`config.mk`:
```
export PLATFORM = asap7
export DESIGN_NAME = vespa_loop_sr_seq
export DESIGN_NICKNAME = d
export VERILOG_FILES = /design/src/rtl/vespa_loop_pkg.sv /design/src/rtl/vespa_loop_sr_shadow.sv /design/src/rtl/vespa_loop_sr_seq.sv
export SDC_FILE = /design/constraint.sdc
export NUM_CORES = 1
export LEC_CHECK = 0
export ABC_AREA = 1
export BUFFER_PORTS_ARGS = -buffer_cell BUFx2_ASAP7_75t_R
export CAP_MARGIN = 20
export CORE_ASPECT_RATIO = 0.9
export CORE_MARGIN = 0.5
export CORE_UTILIZATION = 52
export CORNER = BC
export DETAILED_ROUTE_END_ITERATION = 16
export GPL_TIMING_DRIVEN = 0
export PLACE_DENSITY = 0.75
export RECOVER_POWER = 100
export SKIP_LAST_GASP = 1
export SYNTH_ARGS = -nofsm -noshare
export SYNTH_HDL_FRONTEND = slang
export SYNTH_SLANG_ARGS = --single-unit
```
`constraint.sdc`:
```
# times in ps, capacitances in fF
create_clock -name clk -period 210 [get_ports clk]
set_clock_uncertainty 15 [all_clocks]
set_input_delay 42 -clock clk [delete_from_list [all_inputs] [get_ports clk]]
set_output_delay 42 -clock clk [all_outputs]
set_load 0.5 [all_outputs]
```
`src/rtl/vespa_loop_pkg.sv`:
```
// Shared definitions for the LOOP/CONTROL shift-register sequencer:
// state encodings, default sizes and a constant clog2 helper.
package vespa_loop_pkg;

    localparam int DEF_WIDTH  = 8;
    localparam int DEF_PASS_W = 4;

    typedef logic [1:0] state_t;

    localparam state_t ST_IDLE  = 2'd0;
    localparam state_t ST_SHIFT = 2'd1;
    localparam state_t ST_GAP   = 2'd2;
    localparam state_t ST_DONE  = 2'd3;

    function automatic int clog2(input int v);
        int r;
        r = 0;
        for (int i = 0; i < 31; i++) begin
            if ((1 << i) < v) r = i + 1;
        end
        return r;
    endfunction

endpackage

```
`src/rtl/vespa_loop_sr_shadow.sv`:
```
// Shadow (outgoing) and capture (returning) registers of the SR sequencer.
// Ports: clk/rst; load_i/shift_i/recirc_i controls; load_data_i word;
// sr_ret_i chain tail bit; sr_bit_d_o next outgoing bit; capture_o word.
module vespa_loop_sr_shadow
    import vespa_loop_pkg::*;
#(
    parameter int WIDTH = DEF_WIDTH
) (
    input  logic             clk,
    input  logic             rst,
    input  logic             load_i,
    input  logic             shift_i,
    input  logic             recirc_i,
    input  logic             sr_ret_i,
    input  logic [WIDTH-1:0] load_data_i,
    output logic             sr_bit_d_o,
    output logic [WIDTH-1:0] capture_o
);

    logic [WIDTH-1:0] shadow_q, shadow_d;
    logic [WIDTH-1:0] capture_q, capture_d;

    always_comb begin
        shadow_d  = shadow_q;
        capture_d = capture_q;
        if (load_i) begin
            shadow_d = load_data_i;
        end else if (recirc_i) begin
            // next pass sends out what came back on the previous one
            shadow_d = capture_q;
        end else if (shift_i) begin
            shadow_d = shadow_q >> 1;
        end
        if (shift_i) begin
            capture_d = {sr_ret_i, capture_q[WIDTH-1:1]};
        end
    end

    always_ff @(posedge clk or posedge rst) begin
        if (rst) begin
            shadow_q  <= '0;
            capture_q <= '0;
        end else begin
            shadow_q  <= shadow_d;
            capture_q <= capture_d;
        end
    end

    // the registered sr_o needs the bit that will be at the head next cycle
    assign sr_bit_d_o = shadow_d[0];
    assign capture_o  = capture_q;

endmodule

```
`src/rtl/vespa_loop_sr_seq.sv`:
```
// Sequencer for the LOOP/CONTROL serial chain: loads a word, shifts it out
// LSB-first while capturing the tail, recirculates for multiple passes.
// Ports: start_valid/start_ready handshake with load_data/cfg_passes; abort;
// sr_o/sr_en to chain head, sr_ret from tail; busy/done/result status;
// CELV/CELG/CELSUB supply pins with no logic function.
module vespa_loop_sr_seq
    import vespa_loop_pkg::*;
#(
    parameter int WIDTH  = DEF_WIDTH,
    parameter int PASS_W = DEF_PASS_W
) (
    input  logic              clk,
    input  logic              rst,
    input  logic              start_valid,
    output logic              start_ready,
    input  logic [WIDTH-1:0]  load_data,
    input  logic [PASS_W-1:0] cfg_passes,
    input  logic              abort,
    output logic              sr_o,
    output logic              sr_en,
    input  logic              sr_ret,
    output logic              busy,
    output logic              done,
    output logic [WIDTH-1:0]  result,
    input  logic              CELV,
    input  logic              CELG,
    input  logic              CELSUB
);

    localparam int CNT_W = (clog2(WIDTH) < 1) ? 1 : clog2(WIDTH);
    localparam logic [CNT_W-1:0] LAST_BIT = CNT_W'(WIDTH - 1);

    state_t              state_q, state_d;
    logic [CNT_W-1:0]    bit_cnt_q, bit_cnt_d;
    logic [PASS_W-1:0]   passes_q, passes_d;
    logic                sr_en_q, sr_o_q;
    logic [WIDTH-1:0]    result_q;
    logic                hs;
    logic                sr_bit_d;
    logic [WIDTH-1:0]    capture;
    logic                unused_supply;

    assign unused_supply = CELV ^ CELG ^ CELSUB;

    assign start_ready = (state_q == ST_IDLE) & ~abort & ~rst;
    assign hs          = start_valid & start_ready;

    always_comb begin
        state_d   = state_q;
        bit_cnt_d = bit_cnt_q;
        passes_d  = passes_q;
        case (state_q)
            ST_IDLE: begin
                if (hs) begin
                    state_d   = ST_SHIFT;
                    bit_cnt_d = '0;
                    passes_d  = (cfg_passes == '0) ? PASS_W'(1) : cfg_passes;
                end
            end
            ST_SHIFT: begin
                if (bit_cnt_q != LAST_BIT) begin
                    bit_cnt_d = bit_cnt_q + CNT_W'(1);
                end else if (passes_q > PASS_W'(1)) begin
                    state_d  = ST_GAP;
                    passes_d = passes_q - PASS_W'(1);
                end else begin
                    state_d = ST_DONE;
                end
            end
            ST_GAP: begin
                state_d   = ST_SHIFT;
                bit_cnt_d = '0;
            end
            default: begin
                state_d = ST_IDLE;
            end
        endcase
        if (abort && state_q != ST_IDLE) begin
            state_d = ST_IDLE;
        end
    end

    vespa_loop_sr_shadow #(
        .WIDTH(WIDTH)
    ) u_shadow (
        .clk        (clk),
        .rst        (rst),
        .load_i     (hs),
        .shift_i    (state_q == ST_SHIFT),
        .recirc_i   (state_q == ST_GAP),
        .sr_ret_i   (sr_ret),
        .load_data_i(load_data),
        .sr_bit_d_o (sr_bit_d),
        .capture_o  (capture)
    );

    always_ff @(posedge clk or posedge rst) begin
        if (rst) begin
            state_q   <= ST_IDLE;
            bit_cnt_q <= '0;
            passes_q  <= '0;
            sr_en_q   <= 1'b0;
            sr_o_q    <= 1'b0;
            result_q  <= '0;
        end else begin
            state_q   <= state_d;
            bit_cnt_q <= bit_cnt_d;
            passes_q  <= passes_d;
            sr_en_q   <= (state_d == ST_SHIFT);
            sr_o_q    <= (state_d == ST_SHIFT) & sr_bit_d;
            if (state_q == ST_DONE && !abort) begin
                result_q <= capture;
            end
        end
    end

    assign sr_en  = sr_en_q;
    assign sr_o   = sr_o_q;
    assign busy   = (state_q == ST_SHIFT) | (state_q == ST_GAP);
    assign done   = (state_q == ST_DONE) & ~abort;
    assign result = result_q;

endmodule

```
# Word-level counts from Yosys, hierarchy flattened
# Cells that the tools add are included.
# totals
register_bits	35
inputBits	20
out_inout_bits	13
wordCells	56
# classes
n_addsub	2
magnitude_cmp	1
eq_ne	9
n_mux	16
n_bitwise	8
n_reduce_logical	11
# op_table
operator	count
8-bit two-way mux	3
4-bit two-way mux	4
3-bit one-hot mux with 3 select lines	1
2-bit != test (second input constant)	4
4-bit one-hot mux with 2 select lines	1
2-bit two-way mux	3
3-bit two-way mux	2
2-bit one-hot mux with 3 select lines	1
3-bit nonzero test	2
1-bit bitwise AND	5
2-bit by 1-bit == test with 1-bit output (second input constant)	2
2-bit == test (second input constant)	2
4-bit by 1-bit > comparator with 1-bit output (second input constant)	1
4-bit logical NOT	1
4-bit AND reduction	1
2-bit nonzero test	2
4-bit by 1-bit subtractor with 4-bit output (second input constant)	1
3-bit by 1-bit adder with 3-bit output (second input constant)	1
3-bit != test (second input constant)	1
3-bit AND reduction	1
1-bit logical AND	2
2-bit logical NOT	1
1-bit NOT	2
1-bit logical NOT	1
2 further kinds	2

# Logic depth before layout (Yosys ltp)
# Gate-level depths: netlist of run 1.
# depth
ltp_word	9
ltp_mapped	7
depth_no_buf	7

# Cells and area by module
# From an unflattened synthesis of run 1, not the netlist that was laid out.
# unflattened
cells_unflattened	228
hier_area_um2	31.522
# by_module_without_submodules
mod	instances	cells_per_inst	area_each_um2	seq_area_each_um2
vespa_loop_sr_seq	1	121	16.796	7.203
vespa_loop_sr_shadow	1	107	14.726	6.065

# Worst setup path after synthesis of run 1
# No wires, ideal clock.
# synth_path
path_kind	input port to flip-flop
start	input port rst
end	register u_shadow.shadow_q[7]
setup_ps	15.0
t_arrival_ps	170.6
required_time_ps	180.0
slack_ps	9.4
stages	7
n_path_buf	0
path_cell_list	INVx3 -> NAND2x2 -> NOR2x2 -> NAND2x2 -> NAND2x2 -> OR2x2 -> NAND2x2
# synth_via
elab_chain_cells	4
elab_cells_between_ends	5
classes_between	mux: 1; bitwise: 3; reduce/logical: 1
# synth_rtl
item	line	rtl
start, declared	vespa_loop_sr_seq.sv:13	input logic rst,
1-bit NOT *	vespa_loop_sr_seq.sv:45	assign start_ready = (state_q == ST_IDLE) & ~abort & ~rst;
1-bit bitwise AND *	vespa_loop_sr_seq.sv:45	
named net start_ready	vespa_loop_sr_seq.sv:15	output logic start_ready,
1-bit bitwise AND *	vespa_loop_sr_seq.sv:46	assign hs = start_valid & start_ready;
3-bit nonzero test (no line) / 8-bit two-way mux (equally long branches)	n/a	
end signal, assigned	vespa_loop_sr_shadow.sv:44	shadow_q <= shadow_d;
end, declared	vespa_loop_sr_shadow.sv:20	logic [WIDTH-1:0] shadow_q, shadow_d;
# Mark *: on every way through the listed nets, which the timed path passes. The rest lies on a longest branch.
# A chain may end at the register's enable or synchronous reset.

# Final worst setup path of run 1
# layout_path
start	register state_q[1]
end	output port start_ready
# layout_via
elab_chain_cells	3
# layout_rtl
item	line	rtl
start, declared	vespa_loop_sr_seq.sv:33	state_t state_q, state_d;
start signal, assigned	vespa_loop_sr_seq.sv:106	state_q <= state_d;
2-bit logical NOT	vespa_loop_sr_seq.sv:45	
1-bit bitwise AND (2 in series)	vespa_loop_sr_seq.sv:45	
end, declared	vespa_loop_sr_seq.sv:15	
# No other way between the ends.

==> reports/results.md, run 1 <==
* finished clean — outcome
* 0 — diode count
* 0.08577 — GRT Util Overall
* 22 ps — Reg clk slew, reported paths
* 35 — flip-flop and latch count after synthesis
* 0 — DRC violations left
* 205.1 ps — Min Clock Period, post-route
* 85.27 ps — transition time at the pin with the least slew margin
* 166 µm — post-route M2 wirelength
* 426 µm — wire length after detailed routing
* 0 — post-route ant nets
* 0.2790 — fraction of final layout cells sized beyond drive strength 1
* done — TritonCTS clock tree
* 16.94 nW — Leak Pwr
* 23 µm — wire length on M4
* INVx1 — most instantiated library cell after synthesis
* 34.53 µm² — Post-Layout Inst Area
* 1,726 — via count of the first global-routing pass
* 2 — CTS Buffer Depth
* INVx1, DFFASRHQNx1, NOR2x1 — top post-synthesis cells by count
* DFFASRHQNx1, NOR2x1, INVx1, AOI21x1, AO21x1 — top area cells in the synthesized netlist
* 7.876 µm — die outline height
* 5.595 — detailed-route vias per instance
* 25 — Core Rows
* 33 — Top-Level Pins
* 49 ps — delay of the slowest critical-path stage
* flop to primary output — classification of the worst setup path
* DFFASRHQNx1 — primary flip-flop cell chosen by synthesis mapping
* 26.36% — area growth from synthesis to layout
* -22.05 ps — Post-Place Setup Slack
* DFFASRHQNx1 — Slowest cell on crit path
* 33,720 nW/µm² — power density over cell area
* 4.913 ps — Final WS setup
* 0 — number of hold violations in the final report
* 326 — Cell Count, Final, Fillers Out
* 5 — TritonCTS Buffers
* 35 — clock sinks
* 1.000 — Post-synth ARST share
* 8.640 µm — die width
* 68.05 µm² — area enclosed by the die boundary
* 296 — number of nets in the final layout
* 0.5354 — Initial Util
* 153 ps — Worst Path Required
* DFFASRHQNx1 — biggest area consumer among synthesized cells
* input port to asynchronous set/reset pin — Hold Crit Class
* flop — CP startpoint kind
* 319.8 µm — Detailed Place HPWL
* 1.307 µm — routed wire length per instance
* 37 ps — clock network latency to the later pin of the worst-skew pair
* 4876 MHz — Max Clk Rate
* 0.7335 — Relative slew margins
* 2.768 ps — minimum hold slack
* 37 — maximum number of pins on one net before global-route repair
* 221 µm — DR WL M3
* 0.4856 — area share of the largest cell type after synthesis
* 0.007467 V — maximum resistive drop on vdd
* 13.27 µm² — flip-flop and latch area
* 0 — max-capacitance violation count
* 192 — synthesized netlist cell count
* 0.5260 — RePlAce Congestion
* 0.4856 — share of synthesized area occupied by flip-flops and latches
* 0.9766 — fin crit share
* BUFx3 > NAND2x2 > NOR2x2 > BUFx2 — critical path cell sequence
* 726 µm — wire length of the first global-routing pass
* 51.03 µm² — area of the placeable core
* 1,824 — DR vias
* 305 — number of instances in the placed design
* 29 — count of input and output buffers
* 32.38 µm² — placed instance area
* 304 — Filler Cell Count
* 0 — count of pins over their slew limit
* 27 — count of distinct cell types in the synthesized netlist
* 4 — Crit Path Max Fanout
* 11.98 µm² — total area of multi-input combinational cells
* 4 — total iterations of the first detailed-routing run
* 0 — remaining global-route overflow
* 2 — H-Tree Depth
* BUFx2 — library cell used as clock root buffer
* 27.32 µm² — netlist area before placement
* 15 — First DRT Iteration DRCs
* 0 — # setup viols final
* 148 ps — data arrival time of the critical path
* 1 — Synthesis Warnings
* 0.1423 µm² — Mean Syn Cell Area
* primary output — category of the worst setup path capture point
==> power breakdown <==
| part | total (mW) | switching, mW | internal (mW) |
|---|---|---|---|
| Sequential | 0.447 | 0.0769 | 0.370 |
| Clock | 0.165 | 0.0792 | 0.0854 |
| Combinational | 0.553 | 0.308 | 0.244 |
==> placed cells by master, fill, tap and decap left out, types with 2 or more instances in the layout <==
cell,Yosys,final
AOI21x1,13,13
XOR2x2,3,3
AO22x1,6,6
INVx1,37,35
AND2x2,3,3
OAI22x1,2,2
INVx2,2,4
AO21x1,16,16
NOR2x2,1,3
AOI22x1,3,3
BUFx3,2,7
BUFx2,3,45
OAI21x1,11,11
NAND3x1,2,2
TIEHIx1,1,35
NAND2x1,12,11
DFFASRHQNx1,35,35
NAND2x2,4,5
AND3x1,3,3
NOR2x1,26,24
==> registers in the layout, summed over array words and instances, names as in the netlist <==
signal / cells
result: 8
state_q: 2
u_shadow.shadow_q: 8
u_shadow.capture_o: 8
sr_o: 1
sr_en: 1
bit_cnt_q: 3
passes_q: 4
==> metrics by stage <==
step | total power [mW] | TNS [ps] | utilization
finish | 1.164 | 0 | 0.6766
global route | 1.209 | -0.6496 | 0.6766
CTS | 1.163 | -1.020 | 0.6683
detailed placement | 0.9776 | -91.74 | 0.6346
global placement | 0.9732 | -89.08 | 0.6346
floorplan | 0.8963 | 0 | -
==> final cells by class <==
class,count,area share
sequential,35,0.3843
multi-input combinational,111,0.3471
timing repair buffer,44,0.09544
inverter,40,0.05321
tie,35,0.04434
tap,50,0.04223
clock buffer,7,0.02238
buffer,4,0.01098
==> routing by layer <==
metal  GRT usage  vias to the layer above  part of all wire
M7             0                        -                 0
M6             0                        0                 0
M5       0.02661                        0             0.033
M4       0.02633                       25             0.054
M3        0.1791                       65              0.52
M2        0.1852                     1000              0.39
M1             -                      734                 -
==> logic make-up (layout without fill, tap and decap cells) <==
group	count (synthesis)	in the layout	share of synthesized area
flops	35	35	0.4856
other cells	1	35	0.001601
simple gates	54	54	0.1894
xor+xnor	4	4	0.02348
compound gates	53	53	0.2193
buf+inv	45	95	0.08058
==> worst paths after layout <==
check                           slack, ps                startpoint                                to  cells past startpoint
worst max-delay path                    5      state_q[1]$_DFF_PP0_                       start_ready                      4
worst min-delay path                    3                       rst             result[1]$_DFFE_PP0P_                      2
worst max register to register          7      state_q[1]$_DFF_PP0_  u_shadow.shadow_q[7]$_DFFE_PP0P_                      7
worst min register to register         23  bit_cnt_q[2]$_DFFE_PP0P_          bit_cnt_q[2]$_DFFE_PP0P_                      1
max in group asynchronous             156                       rst          bit_cnt_q[0]$_DFFE_PP0P_                      2
min in group clk                        9                     abort              state_q[0]$_DFF_PP0_                      3
==> timing repair <==
action	CTS	global route
pin swaps	1	2
resized for setup	8	1
setup buffers	6	1
endpoints found under the setup margin	2	2
hold buffers	4	4
endpoints found under the hold margin	4	4
==> worst max-delay path, delay by kind of cell, from the launching register on <==
family                 cells  cell delay (ps)
flip-flops                 1               49
buffers and inverters      2               37
AND/OR/NAND/NOR            2               24
Note: power is estimated with default switching activity, not from simulation.
==> run 2, diff against run 1 <==
Settings changed: CORE_MARGIN 0.5 to 1, SKIP_CTS_REPAIR_TIMING from default to 1.
==> reports/results.md, run 2 (synthesis gave the netlist of run 1 again) <==
* 0.9829 — fin crit share
* 0 — count of pins over their slew limit
* 33 — Top-Level Pins
* 0 — diode count
* 1,658 — via count of the first global-routing pass
* 5 — TritonCTS Buffers
* flop to primary output — classification of the worst setup path
* 8.876 µm — die outline height
* 2 — H-Tree Depth
* 0 — post-route ant nets
* 0.006949 V — maximum resistive drop on vdd
* 31 — First DRT Iteration DRCs
* 34.66 µm² — Post-Layout Inst Area
* 0 — max-capacitance violation count
* 2 — total iterations of the first detailed-routing run
* BUFx2, INVx1, DFFASRHQNx1, TIEHIx1, NOR2x1 — commonest non-fill, non-tap cells in the layout
* BUFx2 — library cell used as clock root buffer
* 29 — count of input and output buffers
* 84.90 ps — transition time at the pin with the least slew margin
* 0.4703 mW — net load switching power
* 17.11 nW — Leak Pwr
* 1.171 mW — Total Power
* 4845 MHz — Max Clk Rate
* 0 — remaining global-route overflow
* 0.383 — sequential power share
* 0.5010 — RePlAce Congestion
* 0 — number of hold violations in the final report
* 0 — DRC violations left
* 38 ps — clock network latency to the later pin of the worst-skew pair
* 1.351 µm — routed wire length per instance
* 0.06777 — GRT Util Overall
* 37 — maximum number of pins on one net before global-route repair
* 3 — Crit Path Max Fanout
* 32.38 µm² — placed instance area
* 5.652 — detailed-route vias per instance
* input port to asynchronous set/reset pin — Hold Crit Class
* finished clean — outcome
* 0.7347 — Relative slew margins
* 0.4018 — Sw Ratio
* 332.6 µm — Detailed Place HPWL
* 33,780 nW/µm² — power density over cell area
* 85.56 µm² — area enclosed by the die boundary
* 0.482 — Comb power frac
* 23 ps — Reg clk slew, reported paths
* flop — CP startpoint kind
* 35 — clock sinks
* 0.2842 — fraction of final layout cells sized beyond drive strength 1
* 25 — Core Rows
* 9.640 µm — die width
* true — unrepaired setup endpoints after global routing
* 51.39 µm² — area of the placeable core
* 153 ps — Worst Path Required
* 149 ps — data arrival time of the critical path
* 0.135 — power share of the clock group
* 297 — number of nets in the final layout
* 0 — # setup viols final
* 1,854 — DR vias
* 0.7003 mW — cell-internal power
* primary output — category of the worst setup path capture point
* 295 — Filler Cell Count
* 206.4 ps — Min Clock Period, post-route
* 443 µm — wire length after detailed routing
* 0.5316 — Initial Util
* BUFx2 — most common cell after layout, fill and taps aside
* 725 µm — wire length of the first global-routing pass
* 26.84% — area growth from synthesis to layout
* done — TritonCTS clock tree
* 2 — CTS Buffer Depth
* 0.4509 ps — minimum hold slack
==> run 2: cell count changes in the layout (fill, tap and decap cells not counted), sizes merged <==
cell  before  now
BUF       55   57
==> run 2: worst paths after layout <==
path	from	to	slack [ps]	cells after the start
setup / recovery	state_q[0]$_DFF_PP0_	done	4	4
hold / removal	rst	result[0]$_DFFE_PP0P_	0.5	2
setup reg to reg	state_q[0]$_DFF_PP0_	u_shadow.shadow_q[7]$_DFFE_PP0P_	7	7
hold reg to reg	bit_cnt_q[2]$_DFFE_PP0P_	bit_cnt_q[2]$_DFFE_PP0P_	23	1
max in group asynchronous	rst	u_shadow.shadow_q[6]$_DFFE_PP0P_	156	2
min in group clk	load_data[1]	u_shadow.shadow_q[1]$_DFFE_PP0P_	1	3
==> run 2: power by group through the flow <==
stage / Clock, mW / Combinational, mW / Sequential [mW]
floorplan: 0 / 0.448 / 0.449
global placement: 0 / 0.519 / 0.455
detailed placement: 0 / 0.522 / 0.456
CTS: 0.160 / 0.523 / 0.449
global route: 0.167 / 0.592 / 0.454
finish: 0.158 / 0.564 / 0.448
==> run 2: through the flow <==
stage | util | worst slack [ps] | cells | TNS, ps
2_1_floorplan | - | 9.438 | 226 | 0
6_report | 0.6743 | 3.596 | 328 | 0
3_3_place_gp | 0.6301 | -21.96 | 305 | -89.22
5_1_grt | 0.6743 | -1.659 | 328 | -3.224
4_1_cts | 0.6445 | -38.10 | 313 | -68.40
3_5_place_dp | 0.6301 | -22.20 | 305 | -90.92
==> run 2: area by class of cell <==
type / count / area [µm²] / area share
timing repair buffer: 45 / 3.412 / 0.09844
tie: 35 / 1.531 / 0.04417
sequential: 35 / 13.27 / 0.3828
tap: 50 / 1.458 / 0.04207
multi-input combinational: 111 / 12.04 / 0.3475
inverter: 40 / 1.823 / 0.05259
buffer: 4 / 0.3791 / 0.01094
clock buffer: 8 / 0.7436 / 0.02146
==> run 2: worst max-delay path, cell delays in order (launching register included) <==
cell	delay (ps)
DFFASRHQNx1	52
INVx2	13
AND3x1	22
BUFx6f	14
BUFx2	12
==> run 2: routing by layer <==
layer	up-vias	routed length [µm]	track usage
M2	1014	174	0.1562
M4	25	39	0.02709
M5	0	20	0.02584
M6	0	0	0
M7	-	0	0
M1	737	-	-
M3	78	209	0.1253
==> run 3, diff against run 2 <==
Settings changed: PLACE_DENSITY 0.75 to 0.83.
==> reports/results.md, run 3 (synthesis gave the netlist of run 1 again) <==
* complete, but fails checks — outcome
* setup timing — violated checks
* -21.80 ps — Post-Place Setup Slack
* 38 ps — clock network latency to the later pin of the worst-skew pair
* -6.062 ps — Final WS setup
* 35.01 µm² — Post-Layout Inst Area
* 1.180 mW — Total Power
* 6 — depth of the most critical reg-to-reg path
* 3 — Buffers & Inverters on Critical Path
* 0 — remaining global-route overflow
* 0 — diode count
* 35 — clock sinks
* flop to primary output — classification of the worst setup path
* input port to asynchronous set/reset pin — Hold Crit Class
* 17.51 nW — Leak Pwr
* primary output — category of the worst setup path capture point
* 0 — max-capacitance violation count
* 445 µm — wire length after detailed routing
* 331 — Cell Count, Final, Fillers Out
* 85.07 ps — transition time at the pin with the least slew margin
* 4 — total iterations of the first detailed-routing run
* 0.6811 — final core utilization
* 0 — DRC violations left
* 28.12% — area growth from synthesis to layout
* flip-flops — kind of cell adding the most delay to the critical path
* 216.1 ps — Min Clock Period, post-route
* 4 — Crit Path Max Fanout
* 58 ps — delay of the slowest critical-path stage
* 0 — count of pins over their slew limit
* 24 ps — Reg clk slew, reported paths
* 4628 MHz — Max Clk Rate
* 0.5316 — Initial Util
* 37 — maximum number of pins on one net before global-route repair
* done — TritonCTS clock tree
* BUFx2 — library cell used as clock root buffer
* 10 — First DRT Iteration DRCs
* passes_q[1]$_DFFE_PP0P_ — FF-to-FF End
* 33,720 nW/µm² — power density over cell area
* 25 — Core Rows
* 1,710 — via count of the first global-routing pass
* BUFx2 — most common cell after layout, fill and taps aside
* 300 — number of nets in the final layout
* 1.029 — fin crit share
* 1.344 µm — routed wire length per instance
* 153 ps — Worst Path Required
* 0.008223 V — maximum resistive drop on vdd
* 5 — TritonCTS Buffers
* 159 ps — data arrival time of the critical path
* 0.5252 — RePlAce Congestion
* DFFASRHQNx1 — Slowest cell on crit path
* true — unrepaired setup endpoints after global routing
* BUFx2, INVx1, DFFASRHQNx1, TIEHIx1, NOR2x1 — commonest non-fill, non-tap cells in the layout
* 32.38 µm² — placed instance area
* 736 µm — wire length of the first global-routing pass
* 0.2918 — fraction of final layout cells sized beyond drive strength 1
* 51.39 µm² — area of the placeable core
* 0.06800 — GRT Util Overall
* BUFx6f — Top cell by count, worst path
* 2 — CTS Buffer Depth
* 29 — count of input and output buffers
* flop — CP startpoint kind
* INVx2 > AND3x1 > BUFx6f > BUFx6f — critical path cell sequence
* 0.7342 — Relative slew margins
* 305 — number of instances in the placed design
* 2 — H-Tree Depth
* 327.9 µm — Detailed Place HPWL
* 33 — Top-Level Pins
* 0 — post-route ant nets
* 9.640 µm — die width
* 3 — # setup viols final
* 85.56 µm² — area enclosed by the die boundary
* 8.876 µm — die outline height
* -8.035 ps — total negative slack for setup checks
* 0.2589 ps — minimum hold slack
* 5.725 — detailed-route vias per instance
* 1,895 — DR vias
* 0 — number of hold violations in the final report
* bit_cnt_q[0]$_DFFE_PP0P_ — reg-to-reg critical path startpoint
* 14 ps — flop2flop setup slack
==> run 3: changes by cell type in the layout (fill, tap and decap cells not counted), sizes merged <==
cell	before	now
INV	40	41
BUF	57	59
==> run 3: layout make-up <==
type                       count  area, µm²
buffer                         4     0.3791
inverter                      40      1.837
multi-input combinational    111      11.98
tie                           35      1.531
clock buffer                   7     0.7144
clock inverter                 1    0.08748
timing repair buffer          48      3.747
tap                           50      1.458
sequential                    35      13.27
fill                         260      16.39
==> run 3: worst register-to-register path: cells and delay by family, from the launching register on <==
kind	cells	stage delay (ps)
AO/OA/AOI/OAI	1	8
flip-flops	1	58
AND/OR/NAND/NOR	5	112
==> run 3: routing by layer <==
| metal | vias up | routed length (µm) | track usage | part of all wire |
|---|---|---|---|---|
| M7 | - | 0 | 0 | 0 |
| M6 | 0 | 0 | 0 | 0 |
| M5 | 0 | 25 | 0.02938 | 0.056 |
| M4 | 23 | 46 | 0.02217 | 0.10 |
| M3 | 113 | 217 | 0.1328 | 0.49 |
| M2 | 1016 | 155 | 0.1494 | 0.35 |
| M1 | 743 | - | - | - |
==> run 3: worst max path at each step <==
stage               cells after the start  slack [ps]                  from                                to
global placement                        8         -21                   rst  u_shadow.shadow_q[7]$_DFFE_PP0P_
CTS                                     5         -39  state_q[1]$_DFF_PP0_                              done
floorplan                               7           9                   rst  u_shadow.shadow_q[7]$_DFFE_PP0P_
finish                                  4          -6  state_q[1]$_DFF_PP0_                              done
detailed placement                      8         -22                   rst  u_shadow.shadow_q[7]$_DFFE_PP0P_
global route                            4         -11  state_q[1]$_DFF_PP0_                              done
==> run 3: where the power goes <==
group | switching [mW] | internal [mW]
Sequential | 0.0776 | 0.370
Clock | 0.0858 | 0.0778
Combinational | 0.314 | 0.256
